[config.mk]
export PLATFORM = asap7
export DESIGN_NAME = conv_8x32_accumulator
export DESIGN_NICKNAME = d
export VERILOG_FILES = /design/src/rtl/conv_8x32_accumulator.sv
export SDC_FILE = /design/constraint.sdc
export NUM_CORES = 1
export LEC_CHECK = 0
export BUFFER_PORTS_ARGS = -buffer_cell BUFx2_ASAP7_75t_R
export CAP_MARGIN = 15
export CORE_MARGIN = 1
export CORE_UTILIZATION = 35
export CORNER = TC
export DETAILED_ROUTE_END_ITERATION = 8
export HOLD_SLACK_MARGIN = 5.0
export SYNTH_ARGS = -nofsm -noshare
export SYNTH_HDL_FRONTEND = slang
export SYNTH_SLANG_ARGS = --single-unit
export TNS_END_PERCENT = 30
[constraint.sdc]
# times in ps, capacitances in fF
create_clock -name clk -period 455 [get_ports clk]
set_clock_uncertainty 15 [all_clocks]
set_input_delay 113.75 -clock clk [delete_from_list [all_inputs] [get_ports clk]]
set_output_delay 113.75 -clock clk [all_outputs]
set_load 0.5 [all_outputs]
[src/rtl/conv_8x32_accumulator.sv]
// conv_8x32_accumulator: accumulates a programmable number (1..MAX_LEN) of
// unsigned partial sums from the 8x32 adder stage into one saturating result,
// one window per start command, with valid/ready on both sides.
module conv_8x32_accumulator #(
  parameter int unsigned DATA_WIDTH = 8,
  parameter int unsigned ACC_WIDTH  = 16,
  parameter int unsigned MAX_LEN    = 32,
  parameter int unsigned LEN_WIDTH  = 6
) (
  input  logic                  clk,
  input  logic                  rst_n,
  input  logic                  start_i,
  input  logic [LEN_WIDTH-1:0]  len_i,
  input  logic                  sum_valid_i,
  input  logic [DATA_WIDTH:0]   sum_i,
  output logic                  sum_ready_o,
  output logic                  acc_valid_o,
  output logic [ACC_WIDTH-1:0]  acc_o,
  input  logic                  acc_ready_i,
  output logic                  busy_o,
  output logic                  sat_o
);

  localparam int unsigned EXT_W = ACC_WIDTH + 1;

  localparam logic [1:0] S_IDLE  = 2'd0;
  localparam logic [1:0] S_ACCUM = 2'd1;
  localparam logic [1:0] S_DONE  = 2'd2;

  logic [1:0]           state_q, state_d;
  logic [LEN_WIDTH-1:0] len_q, len_d;
  logic [LEN_WIDTH-1:0] cnt_q, cnt_d;
  logic [LEN_WIDTH-1:0] cnt_inc;
  logic [ACC_WIDTH-1:0] acc_q, acc_d;
  logic                 sat_q, sat_d;
  logic [EXT_W-1:0]     acc_sum;
  logic                 len_ok;

  // One extra bit on the adder exposes the overflow that triggers saturation
  assign acc_sum = EXT_W'(acc_q) + EXT_W'(sum_i);
  assign cnt_inc = cnt_q + LEN_WIDTH'(1);
  assign len_ok  = (len_i != '0) && (len_i <= LEN_WIDTH'(MAX_LEN));

  // State and datapath registers
  always_ff @(posedge clk or negedge rst_n) begin
    if (!rst_n) begin
      state_q <= S_IDLE;
      len_q   <= '0;
      cnt_q   <= '0;
      acc_q   <= '0;
      sat_q   <= 1'b0;
    end else begin
      state_q <= state_d;
      len_q   <= len_d;
      cnt_q   <= cnt_d;
      acc_q   <= acc_d;
      sat_q   <= sat_d;
    end
  end

  // Next-state and datapath update
  always_comb begin
    state_d = state_q;
    len_d   = len_q;
    cnt_d   = cnt_q;
    acc_d   = acc_q;
    sat_d   = sat_q;
    case (state_q)
      S_IDLE: begin
        if (start_i && len_ok) begin
          len_d   = len_i;
          cnt_d   = '0;
          acc_d   = '0;
          sat_d   = 1'b0;
          state_d = S_ACCUM;
        end
      end
      S_ACCUM: begin
        if (sum_valid_i) begin
          if (acc_sum[ACC_WIDTH]) begin
            acc_d = '1;
            sat_d = 1'b1;
          end else begin
            acc_d = acc_sum[ACC_WIDTH-1:0];
          end
          cnt_d = cnt_inc;
          if (cnt_inc == len_q) begin
            state_d = S_DONE;
          end
        end
      end
      S_DONE: begin
        if (acc_ready_i) begin
          state_d = S_IDLE;
        end
      end
      default: state_d = S_IDLE;
    endcase
  end

  // Outputs are pure decodes of registered state, so they are glitch-free
  assign sum_ready_o = (state_q == S_ACCUM);
  assign acc_valid_o = (state_q == S_DONE);
  assign busy_o      = (state_q != S_IDLE);
  assign sat_o       = (state_q == S_DONE) && sat_q;
  assign acc_o       = acc_q;

endmodule

==> out/summary.txt, run 1 <==
Top post-synthesis cells by area = DFFASRHQNx1, XNOR2x2, AO21x1
CTS tree = done
Core Rows = 35
Clock transition at path regs = 33 ps
Primary FF master, synth = DFFASRHQNx1
Synth-to-layout area growth = 19.6%
Measured slew at the worst slew-check pin = 151 ps
Outcome = complete, no violations
Synthesis-stage register bit count = 31
Fin crit period = 396 ps
Die Span Y = 11.7 µm
Reg-to-Reg Start = acc_o[0]
Fraction of registers with async set/reset = 100%
Gr usage total = 6.08%
Hold Path End = acc_o[14]
Initial DRC Count = 78
Post-route setup TNS = 0 ps
Final slew viol count = 0
Combinational Power Share = 57.5%
Share of cells above drive strength 1 = 34.6%
# setup viols final = 0
PD cells = 13000 nW/µm²
Fin. Hold Viols = 0
Root buf cell = BUFx2
Post-CTS Hold Fix Bufs = 0
Sink Count = 31
Sequential-to-total area share from yosys stat = 35.3%
Post-synth top cells = INVx1, DFFASRHQNx1, AO21x1
Count of warnings emitted by yosys = 1
Fmax = 2520 MHz
Antenna Nets Post-Route = 0
Hold_ws = 48.6 ps
TritonCTS buffer count = 5
Slew headroom = 52.7%
Largest net degree at the start of global routing = 32
Final WS setup = 58.7 ps
Sequential share of power = 31.3%
Power share of the clock group = 11.2%
Req. time, crit path = 474 ps
Yosys cell types = 36
Hold depth = 1
Remaining Overflow, GRT = 0
Die Area = 138 µm²
Clock Path Buffers = 2
Kind of critical path = reg2reg
Post-CTS Setup Inserts = 0
Final Non-Filler Cells = 394
First-pass GRT wire length = 1100 µm
Peak VDD IR = 2.42 mV
Vias in the first global route = 2409
Most common cell in the netlist = INVx1
Cell area after synthesis = 33.3 µm²
Worst-Skew Late Latency = 52 ps
Drt pass-1 iters = 4
Vias per std cell = 6.42
WL/cell = 1.69 µm
CP Capture Type = register
DRC errors left = 0
CP Max Fanout = 11
Routed WL = 667 µm
Port buffer count = 39
Post-cts resize count = 0
Hold Path Class = reg2reg
Die Span X = 11.7 µm
Pleak = 26.4 nW
Leading area contributor after synthesis = DFFASRHQNx1
Core area = 91.9 µm²
R2R Setup Slk = 59 ps
Cell count of the worst reg-to-reg path = 10
Syn Area/Cell = 0.131 µm²
Max_cap viols = 0
DR vias = 2530
RSZ-0062 raised after global routing = false
CP Launch Type = register
Dpl ws = 19.2 ps
Int Pwr = 0.000308 W
Initial Util = 36.2%
Hold wc startpoint = acc_o[14]
Level count of the clock H-tree = 2
Area fraction of the dominant cell type after synthesis = 35.3%
Post-Place Cells = 386
Crit Reg-Reg Endpoint = acc_o[9]
Gpl congestion = 0.545
Final period utilization = 87.1%
Total power = 0.000517 W
I/O pins = 40
Sw power = 0.000209 W
Sw Ratio = 40.5%
Antenna cell count = 0
Detailed Place HPWL = 499 µm
Worst Path Arrival = 415 ps
Fin nets = 344
Cell count after synthesis = 253
## per-layer routing
layer  global-route usage [%]  routed length, µm  vias to the layer above
M1                          -                  -                      970
M2                       13.1                255                     1414
M3                       12.6                336                      115
M4                       1.67                 44                       31
M5                       2.33                 31                        0
M6                          0                  0                        0
M7                          0                  0                        -
## how the worst max path moves through the flow
| stage | start | endpoint | slack, ps | cells past startpoint |
|---|---|---|---|---|
| finish | acc_o[0] | acc_o[9] | 59 | 10 |
| global route | acc_o[0] | acc_o[9] | 44 | 10 |
| CTS | acc_o[0] | acc_o[8] | 57 | 10 |
| detailed placement | sum_i[0] | acc_o[9] | 19 | 10 |
| global placement | sum_i[0] | acc_o[8] | 23 | 10 |
| floorplan | sum_i[0] | acc_o[13] | 71 | 9 |
## critical path, stage by stage, from the launching register on
cell         delay [ps]
DFFASRHQNx1          72
INVx1                24
NAND2x1              15
FAx1                 33
MAJx2                33
MAJx2                25
AO22x2               27
OA211x2              38
AND3x2               50
INVx1                31
OAI21x1              13
## cell usage in the layout (no fill, tap or decap), types with 10 or more instances in the layout
cell	synthesis	layout
NOR2x1	14	14
BUFx2	7	44
INVx1	34	34
AND2x2	11	11
AO21x1	26	26
XNOR2x2	16	16
OA21x2	10	10
NAND2x1	13	13
TIEHIx1	1	31
OR3x1	12	12
DFFASRHQNx1	31	31
OAI21x1	14	14
## registers in the layout, indices dropped and copies added (netlist names)
| name | flops |
|---|---|
| sat_q | 1 |
| cnt_q | 6 |
| state_q | 2 |
| len_q | 6 |
| acc_o | 16 |
## power by group through the flow
stage          combinational [W]  clock (W)  sequential [W]
2_1_floorplan           0.000259          0        0.000154
3_3_place_gp            0.000296          0        0.000165
3_5_place_dp            0.000298          0        0.000165
4_1_cts                 0.000299  0.0000586        0.000163
5_1_grt                 0.000313  0.0000611        0.000165
6_report                0.000298  0.0000579        0.000162
## kinds of logic after synthesis
| family | Yosys count | share of synthesized area, % |
|---|---|---|
| XOR/XNOR | 19 | 9.16 |
| AO/OA/AOI/OAI | 74 | 24.4 |
| flip-flops | 31 | 35.3 |
| adder cells (fa/ha/maj) | 6 | 2.59 |
| other | 1 | 0.132 |
| buffers and inverters | 46 | 7.32 |
| AND/OR/NAND/NOR | 76 | 21.1 |
## cell type report
class,instances,area (µm²)
Sequential cell,31,11.8
Multi-Input combinational cell,175,19.0
Clock inverter,1,0.0729
Fill cell,497,52.1
Tap cell,70,2.04
Clock buffer,7,0.744
Timing Repair Buffer,42,3.11
Inverter,37,1.69
Tie cell,31,1.36
## per-stage QoR
| step | util (%) | instance area (µm²) |
|---|---|---|
| 6_report | 43.3 | 39.8 |
| 4_1_cts | 43.3 | 39.8 |
| 5_1_grt | 43.3 | 39.8 |
| 3_5_place_dp | 42.4 | 39.0 |
| 3_3_place_gp | 42.4 | 39.0 |
| 2_1_floorplan | - | 34.6 |
No activity file was read; power rests on OpenSTA's default activity.
==> inputs of run 2 (changes only) <==
Settings changed: ABC_AREA from default to 1.
==> run 2 against run 1 <==
  * Synthesized area up 29%
  * Clock-buffer cell count unchanged
  * Utilization down 1.7 points
  * Routed wire length up 19%
  * Maximum frequency up 17%
  * Sequential share of layout area down 5.8 points
  * Die area up 24%
  * Combinational power up 35%
  * First-iteration DRC count down 68%
  * Global-route usage about the same
  * Critical path type is now reg2out
  * Largest cell class unchanged
  * Highest routed layer unchanged
==> out/summary.txt, run 2 <==
Post-CTS Setup Inserts = 0 (unchanged)
Total power = 0.000635 W (+23%)
Root buf cell = BUFx4
Die Span X = 13.1 µm (+11%)
Area fraction of the dominant cell type after synthesis = 27.3% (-8.0 points)
Commonest non-fill, non-tap cell in the layout = NOR2x1
Hold depth = 1 (unchanged)
Gpl congestion = 0.508 (-6.7%)
Most common cell in the netlist = NOR2x1
Final period utilization = 74.6% (-13 points)
Xor and xnor fraction of the mapped netlist area = 12.4% (+3.2 points)
Hold Path Class = reg2reg
Power share of the clock group = 10.1% (-1.1 points)
Gr usage total = 6.04% (-0.037 points)
Hold wc startpoint = sat_q
Fraction of registers with async set/reset = 100% (unchanged)
Sequential share of power = 26.4% (-4.9 points)
Cell count of the worst reg-to-reg path = 9 (-1)
Peak VDD IR = 3.67 mV (+52%)
Hold Path End = sat_q
Final WS setup = 116 ps (+57.0 ps)
Highest metal used = M5
Routed wl M3 = 392 µm (+17%)
WL/cell = 1.63 µm (-3.9%)
Top post-synthesis cells by area = DFFASRHQNx1, NOR2x1, NAND2x1
Antenna cell count = 0 (unchanged)
Die Area = 171 µm² (+24%)
First-pass GRT wire length = 1310 µm (+19%)
Core area = 119 µm² (+30%)
Vias in the first global route = 2836 (+18%)
Int Pwr = 0.000337 W (+9.6%)
Critical Path Max Stage Delay = 82 ps (+9 ps)
Most frequent cells in the layout = NOR2x1, NAND2x1, INVx1
Fin crit period = 339 ps (-57.0 ps)
Post-CTS Hold Fix Bufs = 0 (unchanged)
Die Span Y = 13.1 µm (+11%)
Slowest stage cell on the critical path = DFFASRHQNx1
Max FFs per register = 16 (unchanged)
Routed WL = 797 µm (+19%)
CP Max Fanout = 6 (-5)
Synth-to-layout area growth = 15.3%
# setup viols final = 0 (unchanged)
Post-route setup TNS = 0 ps (unchanged)
Measured slew at the worst slew-check pin = 151 ps (-0.381 ps)
Post-cts resize count = 0 (unchanged)
CP Launch Type = register
Core Rows = 40 (+14%)
Crit path cell chain = INVx1, NOR2x1, BUFx2
PD cells = 12800 nW/µm² (-1.4%)
Sw power = 0.000298 W (+42%)
Clock Path Buffers = 2 (unchanged)
Primary FF master, synth = DFFASRHQNx1
Cell area after layout = 49.5 µm² (+25%)
Complex-gate fraction of the synthesized area = 22.6% (-1.7 points)
Initial Util = 36.1% (-0.091 points)
Fin. Hold Viols = 0 (unchanged)
Post-synth top cells = NOR2x1, NAND2x1, INVx1
Clock transition at path regs = 20 ps (-13 ps)
Simple-Gate Fraction of Synth Area = 28.5% (+7.5 points)
Layout filler cell count = 666 (+34%)
Yosys cell types = 34 (-5.6%)
Initial DRC Count = 25 (-68%)
Kind of critical path = reg2out
Worst-Skew Late Latency = 55 ps (+4 ps)
Sequential-to-total area share from yosys stat = 27.3% (-8.0 points)
Adder-Cell Fraction of Synth Area = 0.475% (-2.1 points)
CTS tree = done
Post-layout util = 41.6% (-1.7 points)
Outcome = complete, no violations
Largest net degree at the start of global routing = 32 (unchanged)
Level count of the clock H-tree = 2 (unchanged)
Family with the most delay on the worst path = flip-flops
CP Capture Type = output port
DR vias = 2890 (+14%)
Req. time, crit path = 326 ps (-148 ps)
Final slew viol count = 0 (unchanged)
Slew headroom = 52.8% (+0.12 points)
Fmax = 2950 MHz (+17%)
Fin nets = 431 (+25%)
Vias per std cell = 5.90 (-8.2%)
WL M4 = 42 µm (-4.5%)
Pleak = 33.2 nW (+25%)
Crit Reg-Reg Endpoint = acc_o[1]
Max_cap viols = 0 (unchanged)
Reg-to-Reg Start = acc_o[2]
Post-Place Cell Area = 48.7 µm² (+25%)
Leading area contributor after synthesis = DFFASRHQNx1
Syn Area/Cell = 0.126 µm² (-4.4%)
Drt pass-1 iters = 2 (-2)
Cell area after synthesis = 43.0 µm² (+29%)
Cell count after synthesis = 342 (+35%)
Largest family of logic cells by synthesized area = simple AND/OR/NAND/NOR gates
Worst path buffer plus inverter count = 2 (unchanged)
Antenna Nets Post-Route = 0 (unchanged)
Combinational Power Share = 63.5% (+6.0 points)
RSZ-0062 raised after global routing = false
Sw Ratio = 46.9% (+6.4 points)
Remaining Overflow, GRT = 0 (unchanged)
Port buffer count = 39 (unchanged)
DRT M2 WL = 337 µm (+32%)
I/O pins = 40 (unchanged)
DRC errors left = 0 (unchanged)
Worst Path Arrival = 211 ps (-205 ps)
Count of warnings emitted by yosys = 1 (unchanged)
Share of cells above drive strength 1 = 25.1% (-9.4 points)
Synthesis-stage register bit count = 31 (unchanged)
Dpl ws = 67.1 ps (+47.9 ps)
TritonCTS buffer count = 5 (unchanged)
Detailed Place HPWL = 654 µm (+31%)
Sink Count = 31 (unchanged)
R2R Setup Slk = 119 ps (+60 ps)
[run 2: worst max path at each step]
| stage | from | to | slack [ps] | depth (start not counted) |
|---|---|---|---|---|
| finish | state_q[1] | sum_ready_o | 116 | 3 |
| global route | acc_o[2] | acc_o[3] | 104 | 9 |
| CTS | state_q[1] | sum_ready_o | 114 | 3 |
| detailed placement | sum_i[1] | acc_o[5] | 67 | 9 |
| global placement | sum_i[1] | acc_o[0] | 72 | 9 |
| floorplan | sum_i[0] | acc_o[0] | 110 | 8 |
[run 2: area by class of cell]
| class | count | area, µm² | area share, % |
|---|---|---|---|
| multi-input combinational | 246 | 27.5 | 55.5 |
| sequential | 31 | 11.8 | 23.7 |
| timing repair buffer | 41 | 3.02 | 6.09 |
| inverter | 54 | 2.68 | 5.41 |
| tap | 80 | 2.33 | 4.71 |
| tie | 31 | 1.36 | 2.74 |
| clock buffer | 7 | 0.889 | 1.80 |
[run 2: worst register-to-register path: stages (launching register included)]
cell	delay, ps
DFFASRHQNx1	102
INVx8	24
NAND2x2	14
NAND2x1	20
INVx1	14
AOI21x1	24
NAND3x2	20
AOI21x1	34
NAND2x2	32
NAND2x1	23
[run 2: kinds of logic after synthesis]
family,Yosys count
fa+ha+maj,1
buf+inv,64
xor+xnor,33
flops,31
other cells,1
simple gates,130
compound gates,82
[run 2: power by group through the flow]
stage,registers (W),clock network [W],logic (W)
global placement,0.000170,0,0.000405
finish,0.000168,0.0000644,0.000403
floorplan,0.000156,0,0.000367
detailed placement,0.000170,0,0.000406
global route,0.000172,0.0000677,0.000427
CTS,0.000168,0.0000653,0.000408
[run 2: per-stage QoR]
step / instances / hold WS [ps]
2_1_floorplan: 372 / 40.1
3_3_place_gp: 483 / 42.2
3_5_place_dp: 483 / 42.3
4_1_cts: 490 / 41.9
5_1_grt: 490 / 45.2
6_report: 490 / 41.8
[run 2: routing by layer]
| layer | up-vias | track usage [%] |
|---|---|---|
| M1 | 1173 | - |
| M2 | 1601 | 13.8 |
| M3 | 87 | 12.1 |
| M4 | 29 | 1.57 |
| M5 | 0 | 1.89 |
| M6 | 0 | 0 |
| M7 | - | 0 |
==> inputs of run 3 (changes only) <==
Settings changed: ABC_AREA 1 to 0.
Clock period 455 ps to 350 ps, I/O delays scaled along.
==> run 3 against run 2 <==
  * Global-route usage increased by 0.26 points
  * Critical path type is now reg2reg
  * Design area decreased by 15%
  * The flow now finishes with violations (negative setup slack)
  * Critical path depth increased by 7
  * Final cell count decreased by 14%
==> out/summary.txt, run 3 (synthesized netlist as in run 1, its figures left out) <==
Sw Ratio = 39.6% (-7.3 points)
Measured slew at the worst slew-check pin = 154 ps (+2.75 ps)
Worst-Skew Late Latency = 51 ps (-4 ps)
Core Rows = 35 (-13%)
Root buf cell = BUFx2
Die Area = 138 µm² (-19%)
Clock Path Buffers = 2 (unchanged)
Commonest non-fill, non-tap cell in the layout = BUFx2
Clock transition at path regs = 29 ps (+10 ps)
Combinational Power Share = 60.6% (-2.9 points)
Power share of the clock group = 10.2% (about the same)
CP Launch Type = register
Fin. Hold Viols = 0 (unchanged)
Port buffer count = 39 (unchanged)
Fmax = 2680 MHz
First-pass GRT wire length = 1140 µm (-13%)
Final WS setup = -23.5 ps (-139 ps)
Hold Path Class = in2async
Max FFs per register = 16 (unchanged)
Largest net degree at the start of global routing = 32 (unchanged)
Detailed Place HPWL = 524 µm (-20%)
Post-CTS Hold Fix Bufs = 0 (unchanged)
Vias per std cell = 6.16 (+4.5%)
Share of cells above drive strength 1 = 39.5% (+14 points)
Core area = 91.9 µm² (-23%)
Slew headroom = 52.0% (-0.86 points)
Antenna cell count = 0 (unchanged)
Die Span X = 11.7 µm (-10%)
Final period utilization = 107%
Fin crit period = 373 ps
Vias in the first global route = 2536 (-11%)
Fin nets = 369 (-14%)
Layout filler cell count = 530 (-20%)
Initial Util = 36.2% (+0.091 points)
Post-layout util = 45.9% (+4.2 points)
# setup viols final = 16 (+16)
Most frequent cells in the layout = BUFx2, INVx1, DFFASRHQNx1, TIEHIx1, BUFx3
Hold_ws = 39.1 ps (-2.76 ps)
TritonCTS buffer count = 5 (unchanged)
I/O pins = 40 (unchanged)
DRC errors left = 0 (unchanged)
Peak VDD IR = 2.82 mV (-23%)
Failing checks = negative setup slack
Crit Reg-Reg Endpoint = acc_o[3]
Remaining Overflow, GRT = 0 (unchanged)
Initial DRC Count = 36 (+44%)
PD cells = 16700 nW/µm² (+30%)
Gpl congestion = 0.554 (+9.0%)
Int Pwr = 0.000425 W (+26%)
Total power = 0.000704 W (+11%)
Kind of critical path = reg2reg
Gr usage total = 6.30% (+0.26 points)
RSZ-0062 raised after global routing = true
Reg-to-Reg Start = acc_o[0]
Req. time, crit path = 384 ps (+58 ps)
Max_cap viols = 0 (unchanged)
Outcome = complete, but fails checks
CP Max Fanout = 9 (+3)
DR vias = 2583 (-11%)
Cell count of the worst reg-to-reg path = 10 (+1)
Pleak = 29.9 nW (-9.9%)
Worst Path Arrival = 408 ps (+197 ps)
Sw power = 0.000279 W (-6.4%)
Die Span Y = 11.7 µm (-10%)
Sink Count = 31 (unchanged)
Sequential share of power = 29.1% (+2.7 points)
Synth-to-layout area growth = 26.7%
Final slew viol count = 0 (unchanged)
CTS tree = done
Level count of the clock H-tree = 2 (unchanged)
CP Capture Type = register
Routed WL = 682 µm (-14%)
Antenna Nets Post-Route = 0 (unchanged)
R2R Setup Slk = -23 ps (-142 ps)
WL/cell = 1.63 µm (about the same)
Drt pass-1 iters = 3 (+1)
==> run 3: cell types whose count changed in the layout (fill, tap and decap cells not counted), sizes merged, moves of 8 or more <==
cell   previous run  this run
AO21              8        26
AOI21            26         5
BUF              48        75
INV              54        37
NAND2            53        13
NOR2             52        14
OA21              0        10
OAI21            33        14
OR3               2        12
XNOR2             8        16
XOR2             25         3
==> run 3: power by group through the flow <==
stage          sequential, W  clock (W)  combinational [W]
6_report            0.000205  0.0000720           0.000427
2_1_floorplan       0.000201          0           0.000336
4_1_cts             0.000206  0.0000737           0.000423
5_1_grt             0.000209  0.0000770           0.000448
3_5_place_dp        0.000208          0           0.000422
3_3_place_gp        0.000208          0           0.000419
==> run 3: per-stage QoR <==
stage               TNS, ps  area [µm²]  setup WS [ps]  std cells
floorplan             -54.4        34.6          -8.04        283
global placement       -531        41.0          -39.1        409
detailed placement     -570        41.0          -43.4        409
CTS                    -184        41.9          -23.1        417
global route           -302        42.1          -28.3        419
finish                 -233        42.1          -23.5        419
==> run 3: what timing repair did <==
item                                    4_1_cts  5_1_grt
pin swaps                                     1        7
endpoints found under the setup margin       16       17
setup buffers                                 0        2
resized for setup                             3        1
==> run 3: layer usage <==
layer | track usage [%] | routed length, µm
M7 | 0 | 0
M2 | 13.2 | 256
M5 | 2.48 | 37
M6 | 0 | 0
M4 | 2.08 | 44
M3 | 13.0 | 343
==> run 3: cell type report <==
cell class                 instances  area, µm²  area share, %
multi-input combinational        175       19.1           45.4
inverter                          37       1.72           4.08
tap                               70       2.04           4.84
timing repair buffer              67       5.35           12.7
clock buffer                       8      0.787           1.87
tie                               31       1.36           3.22
sequential                        31       11.8           27.9
==> run 3: how the worst max path moves through the flow <==
stage                   from   endpoint  cells past startpoint
floorplan           sum_i[0]  acc_o[13]                      9
global placement    sum_i[0]   acc_o[9]                     10
detailed placement  sum_i[0]   acc_o[9]                     10
CTS                 acc_o[0]  acc_o[14]                     11
global route        acc_o[0]   acc_o[3]                     10
finish              acc_o[0]   acc_o[3]                     10
==> run 3: worst max-delay path, stage by stage (launching register included) <==
cell         delay [ps]
DFFASRHQNx1          70
INVx1                19
NAND2x1              21
FAx1                 26
MAJx2                36
MAJx2                29
AO22x2               31
OA211x2              39
AND3x4               37
BUFx3                24
AO21x1               22
